==> src/rtl/axil_slave_bridge.sv <==
// AXI4-Lite slave bridging onto a single-outstanding req/ack register backend.
// Latency: 2 cycles minimum from AW+W (or AR) handshake to bvalid (or rvalid) when bk_ack arrives in the first request cycle.
// Backpressure: AW/W/AR ready only in IDLE; B/R held until bready/rready; a silent backend is cut off after BK_TIMEOUT cycles with SLVERR.
//
// Ports:
//   clk, rst_n                      clock, asynchronous active-low reset
//   s_aw*, s_w*, s_b*               AXI-Lite write address / data / response channels
//   s_ar*, s_r*                     AXI-Lite read address / data channels
//   bk_req/bk_we/bk_addr/bk_wdata/bk_wstrb   backend request, held until ack or timeout
//   bk_ack/bk_rdata/bk_err          backend completion, sampled only while bk_req=1
module axil_slave_bridge #(
  parameter int ADDR_WIDTH = 15,
  parameter int DATA_WIDTH = 32,
  parameter int BK_TIMEOUT = 255
) (
  input  logic                    clk,
  input  logic                    rst_n,
  input  logic                    s_awvalid,
  output logic                    s_awready,
  input  logic [ADDR_WIDTH-1:0]   s_awaddr,
  input  logic                    s_wvalid,
  output logic                    s_wready,
  input  logic [DATA_WIDTH-1:0]   s_wdata,
  input  logic [DATA_WIDTH/8-1:0] s_wstrb,
  output logic                    s_bvalid,
  input  logic                    s_bready,
  output logic [1:0]              s_bresp,
  input  logic                    s_arvalid,
  output logic                    s_arready,
  input  logic [ADDR_WIDTH-1:0]   s_araddr,
  output logic                    s_rvalid,
  input  logic                    s_rready,
  output logic [DATA_WIDTH-1:0]   s_rdata,
  output logic [1:0]              s_rresp,
  output logic                    bk_req,
  output logic                    bk_we,
  output logic [ADDR_WIDTH-1:0]   bk_addr,
  output logic [DATA_WIDTH-1:0]   bk_wdata,
  output logic [DATA_WIDTH/8-1:0] bk_wstrb,
  input  logic                    bk_ack,
  input  logic [DATA_WIDTH-1:0]   bk_rdata,
  input  logic                    bk_err
);

  localparam int STRB_WIDTH = DATA_WIDTH / 8;
  // Last request cycle index: bk_req stays high for exactly BK_TIMEOUT cycles.
  localparam logic [7:0] TMO_LAST = 8'(BK_TIMEOUT - 1);

  typedef enum logic [2:0] {
    ST_IDLE,
    ST_WR_REQ,
    ST_WR_RESP,
    ST_RD_REQ,
    ST_RD_RESP
  } state_t;

  state_t                  r_state;
  logic                    r_aw_held;
  logic                    r_w_held;
  logic [ADDR_WIDTH-1:0]   r_awaddr;
  logic [DATA_WIDTH-1:0]   r_wdata;
  logic [STRB_WIDTH-1:0]   r_wstrb;
  logic                    r_prio_wr;
  logic [7:0]              r_timer;
  logic                    r_bk_req;
  logic                    r_bk_we;
  logic [ADDR_WIDTH-1:0]   r_bk_addr;
  logic [DATA_WIDTH-1:0]   r_bk_wdata;
  logic [STRB_WIDTH-1:0]   r_bk_wstrb;
  logic                    r_bvalid;
  logic [1:0]              r_bresp;
  logic                    r_rvalid;
  logic [1:0]              r_rresp;
  logic [DATA_WIDTH-1:0]   r_rdata;

  logic w_idle;
  logic w_aw_hs;
  logic w_w_hs;
  logic w_wr_cand;
  logic w_wr_activity;
  logic w_wr_grant;
  logic w_rd_grant;
  logic w_done;
  logic w_err;

  assign w_idle        = (r_state == ST_IDLE);
  // A write is complete when both halves are held or arrive this cycle.
  assign w_wr_cand     = (r_aw_held | s_awvalid) & (r_w_held | s_wvalid);
  assign w_wr_activity = r_aw_held | r_w_held | s_awvalid | s_wvalid;

  // Readies are gated with rst_n so every output reads 0 while reset is held.
  assign s_awready = rst_n & w_idle & ~r_aw_held;
  assign s_wready  = rst_n & w_idle & ~r_w_held;
  // Any write activity (partial or complete) blocks AR unless the flag favours reads.
  assign s_arready = rst_n & w_idle & ~(w_wr_activity & r_prio_wr);

  assign w_aw_hs    = s_awvalid & s_awready;
  assign w_w_hs     = s_wvalid & s_wready;
  assign w_rd_grant = s_arvalid & s_arready;
  assign w_wr_grant = w_idle & w_wr_cand & (~s_arvalid | r_prio_wr);

  // Request ends on ack, or on the last allowed cycle; ack on that cycle wins.
  assign w_done = bk_ack | (r_timer == TMO_LAST);
  assign w_err  = bk_ack ? bk_err : 1'b1;

  always_ff @(posedge clk or negedge rst_n) begin
    if (!rst_n) begin
      r_state    <= ST_IDLE;
      r_aw_held  <= 1'b0;
      r_w_held   <= 1'b0;
      r_awaddr   <= '0;
      r_wdata    <= '0;
      r_wstrb    <= '0;
      r_prio_wr  <= 1'b1;
      r_timer    <= '0;
      r_bk_req   <= 1'b0;
      r_bk_we    <= 1'b0;
      r_bk_addr  <= '0;
      r_bk_wdata <= '0;
      r_bk_wstrb <= '0;
      r_bvalid   <= 1'b0;
      r_bresp    <= 2'b00;
      r_rvalid   <= 1'b0;
      r_rresp    <= 2'b00;
      r_rdata    <= '0;
    end else begin
      case (r_state)
        ST_IDLE: begin
          if (w_aw_hs) begin
            r_aw_held <= 1'b1;
            r_awaddr  <= s_awaddr;
          end
          if (w_w_hs) begin
            r_w_held <= 1'b1;
            r_wdata  <= s_wdata;
            r_wstrb  <= s_wstrb;
          end
          if (w_wr_grant) begin
            r_state    <= ST_WR_REQ;
            r_bk_req   <= 1'b1;
            r_bk_we    <= 1'b1;
            r_bk_addr  <= r_aw_held ? r_awaddr : s_awaddr;
            r_bk_wdata <= r_w_held ? r_wdata : s_wdata;
            r_bk_wstrb <= r_w_held ? r_wstrb : s_wstrb;
            r_timer    <= '0;
            r_prio_wr  <= ~r_prio_wr;
          end else if (w_rd_grant) begin
            r_state    <= ST_RD_REQ;
            r_bk_req   <= 1'b1;
            r_bk_we    <= 1'b0;
            r_bk_addr  <= s_araddr;
            r_bk_wdata <= '0;
            r_bk_wstrb <= '0;
            r_timer    <= '0;
            r_prio_wr  <= ~r_prio_wr;
          end
        end

        ST_WR_REQ: begin
          if (w_done) begin
            r_state    <= ST_WR_RESP;
            r_bk_req   <= 1'b0;
            r_bk_we    <= 1'b0;
            r_bk_addr  <= '0;
            r_bk_wdata <= '0;
            r_bk_wstrb <= '0;
            r_bvalid   <= 1'b1;
            r_bresp    <= w_err ? 2'b10 : 2'b00;
            r_aw_held  <= 1'b0;
            r_w_held   <= 1'b0;
          end else begin
            r_timer <= r_timer + 8'd1;
          end
        end

        ST_WR_RESP: begin
          if (s_bready) begin
            r_state  <= ST_IDLE;
            r_bvalid <= 1'b0;
            r_bresp  <= 2'b00;
          end
        end

        ST_RD_REQ: begin
          if (w_done) begin
            r_state    <= ST_RD_RESP;
            r_bk_req   <= 1'b0;
            r_bk_addr  <= '0;
            r_rvalid   <= 1'b1;
            r_rresp    <= w_err ? 2'b10 : 2'b00;
            // A timed-out read returns all ones so software sees a poisoned value.
            r_rdata    <= bk_ack ? bk_rdata : '1;
          end else begin
            r_timer <= r_timer + 8'd1;
          end
        end

        ST_RD_RESP: begin
          if (s_rready) begin
            r_state  <= ST_IDLE;
            r_rvalid <= 1'b0;
            r_rresp  <= 2'b00;
            r_rdata  <= '0;
          end
        end

        default: r_state <= ST_IDLE;
      endcase
    end
  end

  assign bk_req   = r_bk_req;
  assign bk_we    = r_bk_we;
  assign bk_addr  = r_bk_addr;
  assign bk_wdata = r_bk_wdata;
  assign bk_wstrb = r_bk_wstrb;
  assign s_bvalid = r_bvalid;
  assign s_bresp  = r_bresp;
  assign s_rvalid = r_rvalid;
  assign s_rresp  = r_rresp;
  assign s_rdata  = r_rdata;

endmodule

==> config.mk <==
export PLATFORM = ihp-sg13g2
export DESIGN_NAME = axil_slave_bridge
export DESIGN_NICKNAME = d
export VERILOG_FILES = /design/src/rtl/axil_slave_bridge.sv
export SDC_FILE = /design/constraint.sdc
export NUM_CORES = 1
export LEC_CHECK = 0
export BUFFER_PORTS_ARGS = -buffer_cell sg13g2_buf_2
export CORE_MARGIN = 25
export CORE_UTILIZATION = 53
export CTS_BUF_LIST = sg13g2_buf_2
export CTS_CLUSTER_DIAMETER = 40
export DETAILED_ROUTE_END_ITERATION = 10
export GPL_TIMING_DRIVEN = 0
export PLACE_DENSITY = 0.81
export SKIP_CTS_REPAIR_TIMING = 1
export SYNTH_ARGS = -nofsm -noshare
export SYNTH_HDL_FRONTEND = slang
export SYNTH_SLANG_ARGS = --single-unit
==> constraint.sdc <==
create_clock -name clk -period 1.7 [get_ports clk]
set_input_delay 0.085 -clock clk [delete_from_list [all_inputs] [get_ports clk]]
set_output_delay 0.085 -clock clk [all_outputs]
set_load 0.02 [all_outputs]
==> results of run 1 <==
==> power by group through the flow <==
stage                     combinational [mW]  sequential, mW  clock (mW)
after floorplan                         2.44            7.86           0
after global placement                  4.25            7.49           0
after detailed placement                4.56            7.53           0
after CTS                               4.59            7.44        1.46
after global routing                    5.40            7.55        1.66
final                                   5.00            7.46        1.48
==> cell usage after synthesis (2+ instances only) <==
master	n	area [um2]
a21o_1	58	737
a21oi_1	45	408
and2_1	42	381
buf_1	28	203
buf_2	11	99.8
buf_4	12	174
buf_8	7	165
dfrbpq_1	154	7540
inv_1	11	59.9
mux2_1	67	1220
nand2_1	44	319
nand2b_1	37	336
nand3_1	41	372
nand4_1	5	54.4
nor2_1	73	530
nor2b_2	2	25.4
nor3_1	17	154
o21ai_1	45	408
or2_1	3	27.2
xnor2_1	2	29.0
==> cell families after synthesis <==
group / Yosys count / synth area share
mux: 67 / 0.0909
xor+xnor: 2 / 0.00217
compound gates: 151 / 0.119
other cells: 1 / 0.000543
simple gates: 271 / 0.171
buf+inv: 69 / 0.0525
flops: 154 / 0.564
==> routing by layer <==
| layer | part of all wire | track usage |
|---|---|---|
| Metal3 | 0.40 | 0.150 |
| Metal2 | 0.54 | 0.243 |
| Metal5 | 0.00025 | 0 |
| Metal4 | 0.061 | 0.00158 |
==> state kept, by name, indices dropped and copies added, names as in the netlist, 3 cells and up <==
signal,cells
bk_addr,15
bk_wdata,32
bk_wstrb,4
r_awaddr,15
r_state,3
r_timer,8
r_wdata,32
r_wstrb,4
s_rdata,32
==> worst paths after layout <==
kind                       slack, ns  depth (start not counted)                       end
min reg2reg                     0.30                          2   s_rdata[10]$_DFFE_PN0P_
max                            0.007                         10   r_wdata[27]$_DFFE_PN0P_
max in group asynchronous       0.92                          5   s_rdata[19]$_DFFE_PN0P_
max reg2reg                    0.007                         10   r_wdata[27]$_DFFE_PN0P_
min in group asynchronous       0.20                          3   r_wdata[30]$_DFFE_PN0P_
min                             0.03                          4  r_awaddr[12]$_DFFE_PN0P_
==> worst max-delay path, delay by kind of cell, from the launching register on <==
family	cells	cell delay, ns
buf+inv	5	0.59
flops	1	0.18
simple gates	4	0.62
mux	1	0.16
==> cell type report <==
cell class | instances | area [um2] | share of cell area
buffer | 57 | 635 | 0.0350
clock buffer | 49 | 445 | 0.0245
clock inverter | 6 | 32.7 | 0.00180
inverter | 11 | 59.9 | 0.00330
multi-input combinational | 491 | 5140 | 0.283
sequential | 154 | 7550 | 0.416
tie | 2 | 14.5 | 0.000799
timing repair buffer | 394 | 4290 | 0.236
==> per-stage QoR <==
| stage | TNS (ns) | area [um2] | cells | total power [mW] | util |
|---|---|---|---|---|---|
| after floorplan | 0 | 13400 | 716 | 10.3 | - |
| after global routing | -2.68 | 18200 | 1164 | 14.6 | 0.740 |
| after CTS | -11.33 | 16200 | 1042 | 13.5 | 0.659 |
| final | 0 | 18200 | 1164 | 13.9 | 0.740 |
| after detailed placement | -43.70 | 15700 | 987 | 12.1 | 0.640 |
| after global placement | -193.99 | 15200 | 913 | 11.7 | 0.618 |
==> flow_summary.toml, run 1 <==
[grt]
grt_max_degree = 17
first_pass_grt_wire_length_um = 48400
antenna_found_initial = 0
globalRoute.totalOverflow = 0
first_global_vias = 6672
grt.total_usage = 0.0960

[timing]
final.min_clock_period_ns = 1.69
final-setup-viol-count = 0
period_share = 0.996
slew_viol_final = 0
transition_time_at_the_pin_with_the_least_slew_margin_ns = 0.252
maxClockFrequency_ghz = 0.591
hold_violations = 0
max_fanout_violation_count = 1
post_route_hold_slack_ns = 0.0321
fin_ws_ns = 0.00741
timing.clock.skew_ns = 0.0248
slew_headroom = 0.899

[layout]
most-common-layout-cells = "270 x buf_2, 152 x dfrbpq_1, 108 x dlygate4sd3_1, 95 x buf_1, 73 x nor2_1"
area.growth.synth_to_final_pct = 35.8
layout-drive-gt1-share = 0.263
leading_cell_type_in_the_layout_fill_and_taps_excluded = "buf_2"
fin_nets = 1267
layout.filler_cells = 1003
antennaDiodeCount = 0

[worst_setup_path]
worstPathCellList = "buf_4 -> nor3_2 -> nand2_2 -> nor2_1 -> nand2_1 -> buf_4 -> buf_2 -> buf_4 -> buf_2 -> mux2_1"
timing.critical_path.from_type = "register"
critical_path.endpoint_type = "register"
r2r_start = "r_state[1]$_DFFE_PN0P_"
cpMostUsedCell = "buf_4"
critPathMaxFanout = 8
cp.arrival_ns = 2.02
max_stage_delay_ns = 0.21
critical_path.slowest_cell = "nor3_2"
critPathKind = "register to register"
crit_required_ns = 2.02
cp-startpoint = "r_state[1]$_DFFE_PN0P_"

[floorplan]
design.portCount = 201
start_util = 0.545
tapCellCount = 0
core_region_area_mm2 = 0.0245
fp.dieArea_mm2 = 0.0436
chipWidth_um = 209
rows = 41
die-height_um = 209

[clocking]
worst_skew_late_latency_ns = 0.46
clockRootBuffer = "buf_2"
clk_path_buf_depth = 3
numClockSinks = 154
clock_tree_from_tritoncts = "built"
cts_h_tree_depth = 5
cts_bufs_inserted = 49
cts.clk_slew.worst_paths_ns = 0.06

[logic_synthesis]
synth_area_mm2 = 0.0134
postSynthRegisterBits = 154
synth.yosys.seq_area_share = 0.564
synth_flop_cell = "dfrbpq_1"
synth.distinct_cells = 31
synthCells = 715
syn-mean-instance-area_um2 = 18.7
yosysWarningCount = 1

[run_status]
violated_checks = "max-fanout violations"
outcome = "finished with violations"

[route]
via_cell_ratio = 6.11
detailroute.wirelength.metal4_um = 2220
metal3_wirelength_um = 14600
routed_wire_length_per_instance_um = 31.2
metal2Wirelength_um = 19500
drtPass1Iterations = 5
route.antenna.remaining_nets = 0
final_wl_um = 36400
detailroute.via_count = 7109
first_iter_violations = 549
post-route-drc-count = 0

[power_and_ir_drop]
p_sw_frac = 0.288
clock_power_share = 0.106
vdd.ir_drop.worst_mv = 7.92
comb_power_share = 0.359
power.switching_mw = 4.02
intPower_mw = 9.93
leakage_nw = 557
power_frac_seq = 0.535
power_density_mw_per_mm2 = 768

[placement]
dpl_worst_slack_ns = -0.698
globalplace.congestion = 0.554
port-buffer-count = 197
dp_hpwl_um = 25400

[flow_run]
timing.max_cap.violations = 0

[min_path]
class_of_the_tightest_hold_or_removal_check = "input pin to register"
worst_hold_startpoint = "s_awvalid"
Power figures use the tool's default switching activity.
==> run 2, diff against run 1 <==
--- a/config.mk
+++ b/config.mk
@@ -6,13 +6,14 @@
 export NUM_CORES = 1
 export LEC_CHECK = 0
 export BUFFER_PORTS_ARGS = -buffer_cell sg13g2_buf_2
+export CORE_ASPECT_RATIO = 1.1
 export CORE_MARGIN = 25
-export CORE_UTILIZATION = 53
+export CORE_UTILIZATION = 55
 export CTS_BUF_LIST = sg13g2_buf_2
 export CTS_CLUSTER_DIAMETER = 40
 export DETAILED_ROUTE_END_ITERATION = 10
 export GPL_TIMING_DRIVEN = 0
-export PLACE_DENSITY = 0.81
+export PLACE_DENSITY = 0.84
 export SKIP_CTS_REPAIR_TIMING = 1
 export SYNTH_ARGS = -nofsm -noshare
 export SYNTH_HDL_FRONTEND = slang
==> run 2 against run 1 <==
  * The run still ends with max-fanout violations unresolved
  * Global-route usage up 0.065 points
  * First-iteration DRC count grew 4.7%
  * Critical path depth is 1 higher
==> flow_summary.toml, run 2 (synthesis gave the netlist of run 1 again) <==
[placement]
port-buffer-count = 197
dp_hpwl_um = 24400
globalplace.congestion = 0.572
placed_cells_incl_taps = 985

[floorplan]
die-height_um = 214
tapCellCount = 0
rows = 42
fp.dieArea_mm2 = 0.0424
chipWidth_um = 199
design.portCount = 201
core_region_area_mm2 = 0.0235
start_util = 0.570

[worst_setup_path]
crit_required_ns = 2.01
critical_path.slowest_cell = "dfrbpq_1"
critPathMaxFanout = 8
timing.critical_path.max_delay_family = "buffers and inverters"
r2r.worst_path.cells = 11
cpMostUsedCell = "buf_8"
worstPathCellList = "buf_8 -> buf_4 -> or2_1 -> and4_1 -> buf_8 -> a21oi_2 -> buf_4 -> nor2b_2 -> buf_8 -> buf_2 -> a21o_1"
r2r_setup_slack_ns = 0.04
critPathKind = "register to register"
cp.arrival_ns = 1.97
r2r_start = "r_aw_held$_DFFE_PN0P_"
max_stage_delay_ns = 0.21
timing.critical_path.from_type = "register"
critical_path.endpoint_type = "register"
worst-path-buf-inv = 6
r2r_end = "bk_addr[12]$_DFFE_PN0P_"
cp-startpoint = "r_aw_held$_DFFE_PN0P_"
cp-endpoint = "bk_addr[12]$_DFFE_PN0P_"
wp_depth = 11

[layout]
layout-drive-gt1-share = 0.255
finalNonFillerCells = 1159
most-common-layout-cells = "263 x buf_2, 152 x dfrbpq_1, 110 x dlygate4sd3_1, 97 x buf_1, 73 x nor2_1"
fin_nets = 1262
antennaDiodeCount = 0
leading_cell_type_in_the_layout_fill_and_taps_excluded = "buf_2"
area.growth.synth_to_final_pct = 35.3

[timing]
accumulated_negative_setup_slack_ns = 0
hold_violations = 0
final-setup-viol-count = 0
post_route_hold_slack_ns = 0.0191
final.min_clock_period_ns = 1.66
maxClockFrequency_ghz = 0.601
period_share = 0.979
max_fanout_violation_count = 1
slew_viol_final = 0
slew_headroom = 0.894
timing.clock.skew_ns = 0.0389
transition_time_at_the_pin_with_the_least_slew_margin_ns = 0.265

[route]
via_cell_ratio = 6.10
detailroute.via_count = 7073
route.antenna.remaining_nets = 0
first_iter_violations = 575
routed_wire_length_per_instance_um = 30.8
post-route-drc-count = 0
final_wl_um = 35700
drtPass1Iterations = 7

[grt]
busiest_layer_in_global_routing = "Metal2"
grt.total_usage = 0.0966
gr-usage-metal4 = 0.000944
use_metal3 = 0.150
first_global_vias = 6559
globalRoutemetal2Util = 0.247
first_pass_grt_wire_length_um = 46300
grt_max_degree = 17
globalRoute.totalOverflow = 0
antenna_found_initial = 0

[clocking]
worst_skew_late_latency_ns = 0.46
numClockSinks = 154
cts_bufs_inserted = 49
cts.clk_slew.worst_paths_ns = 0.07
clk_path_buf_depth = 3
cts_h_tree_depth = 5
clock_tree_from_tritoncts = "built"
clockRootBuffer = "buf_2"

[flow_run]
timing.max_cap.violations = 0

[run_status]
outcome = "finished with violations"
violated_checks = "max-fanout violations"

[power_and_ir_drop]
vdd.ir_drop.worst_mv = 7.96
power_density_mw_per_mm2 = 767
leakage_nw = 503

[min_path]
class_of_the_tightest_hold_or_removal_check = "input pin to asynchronous set/reset pin"
[run 2: cell count changes in the layout (fill, tap and decap cells not counted), sizes merged]
cell         change
buf              -7
dlygate4sd3      +2
[run 2: metal layers]
layer   routed length [um]  part of all wire  vias to the layer above
Metal5                   0                 0                        -
Metal1                   -                 -                     3418
Metal4                1840             0.051                        0
Metal3               14500              0.41                      265
Metal2               19400              0.54                     3390
[run 2: area by class of cell]
class                   instances  area, um2
flip-flops and latches        154       7550
fillers                       878       5370
multi-input cells             491       5130
repair buffers                388       4230
plain buffers                  58        642
clock buffers                  49        445
inverters                      11       59.9
clock inverters                 6       32.7
tie cells                       2       14.5
[run 2: metrics by stage]
stage                      util  setup WS (ns)  cell area (um2)  power, mW
after global routing      0.771        -0.0177            18100       14.6
final                     0.771         0.0356            18100       13.9
after CTS                 0.689         -0.239            16200       13.4
after floorplan               -          0.442            13400       10.3
after global placement    0.646          -1.13            15200       11.7
after detailed placement  0.669         -0.192            15700       12.0
[run 2: report_power, final]
part	total, mW	switching, mW	internal [mW]
registers	7.48	0.505	6.97
clock network	1.48	0.896	0.579
logic	4.94	2.57	2.37
total	13.9	3.97	9.92
[run 2: worst min-delay path by stage]
stage / cells after the start / startpoint / endpoint / slack (ns)
2_1_floorplan: 0 / rst_n / bk_addr[0]$_DFFE_PN0P_ / 0.18
3_3_place_gp: 2 / s_rdata[27]$_DFFE_PN0P_ / s_rdata[27]$_DFFE_PN0P_ / 0.28
3_5_place_dp: 2 / s_rdata[31]$_DFFE_PN0P_ / s_rdata[31]$_DFFE_PN0P_ / 0.28
4_1_cts: 2 / s_wstrb[1] / r_wstrb[1]$_DFFE_PN0P_ / -0.19
5_1_grt: 2 / rst_n / r_timer[2]$_DFFE_PN0P_ / -0.04
6_report: 2 / rst_n / r_timer[2]$_DFFE_PN0P_ / 0.02
[run 2: worst reg2reg max path: cells and delay by family, from the launching register on]
| family | cells | stage delay, ns |
|---|---|---|
| AOI/OAI and AO/OA | 2 | 0.21 |
| and+or+nand+nor | 3 | 0.45 |
| buffers and inverters | 6 | 0.64 |
| DFF | 1 | 0.21 |
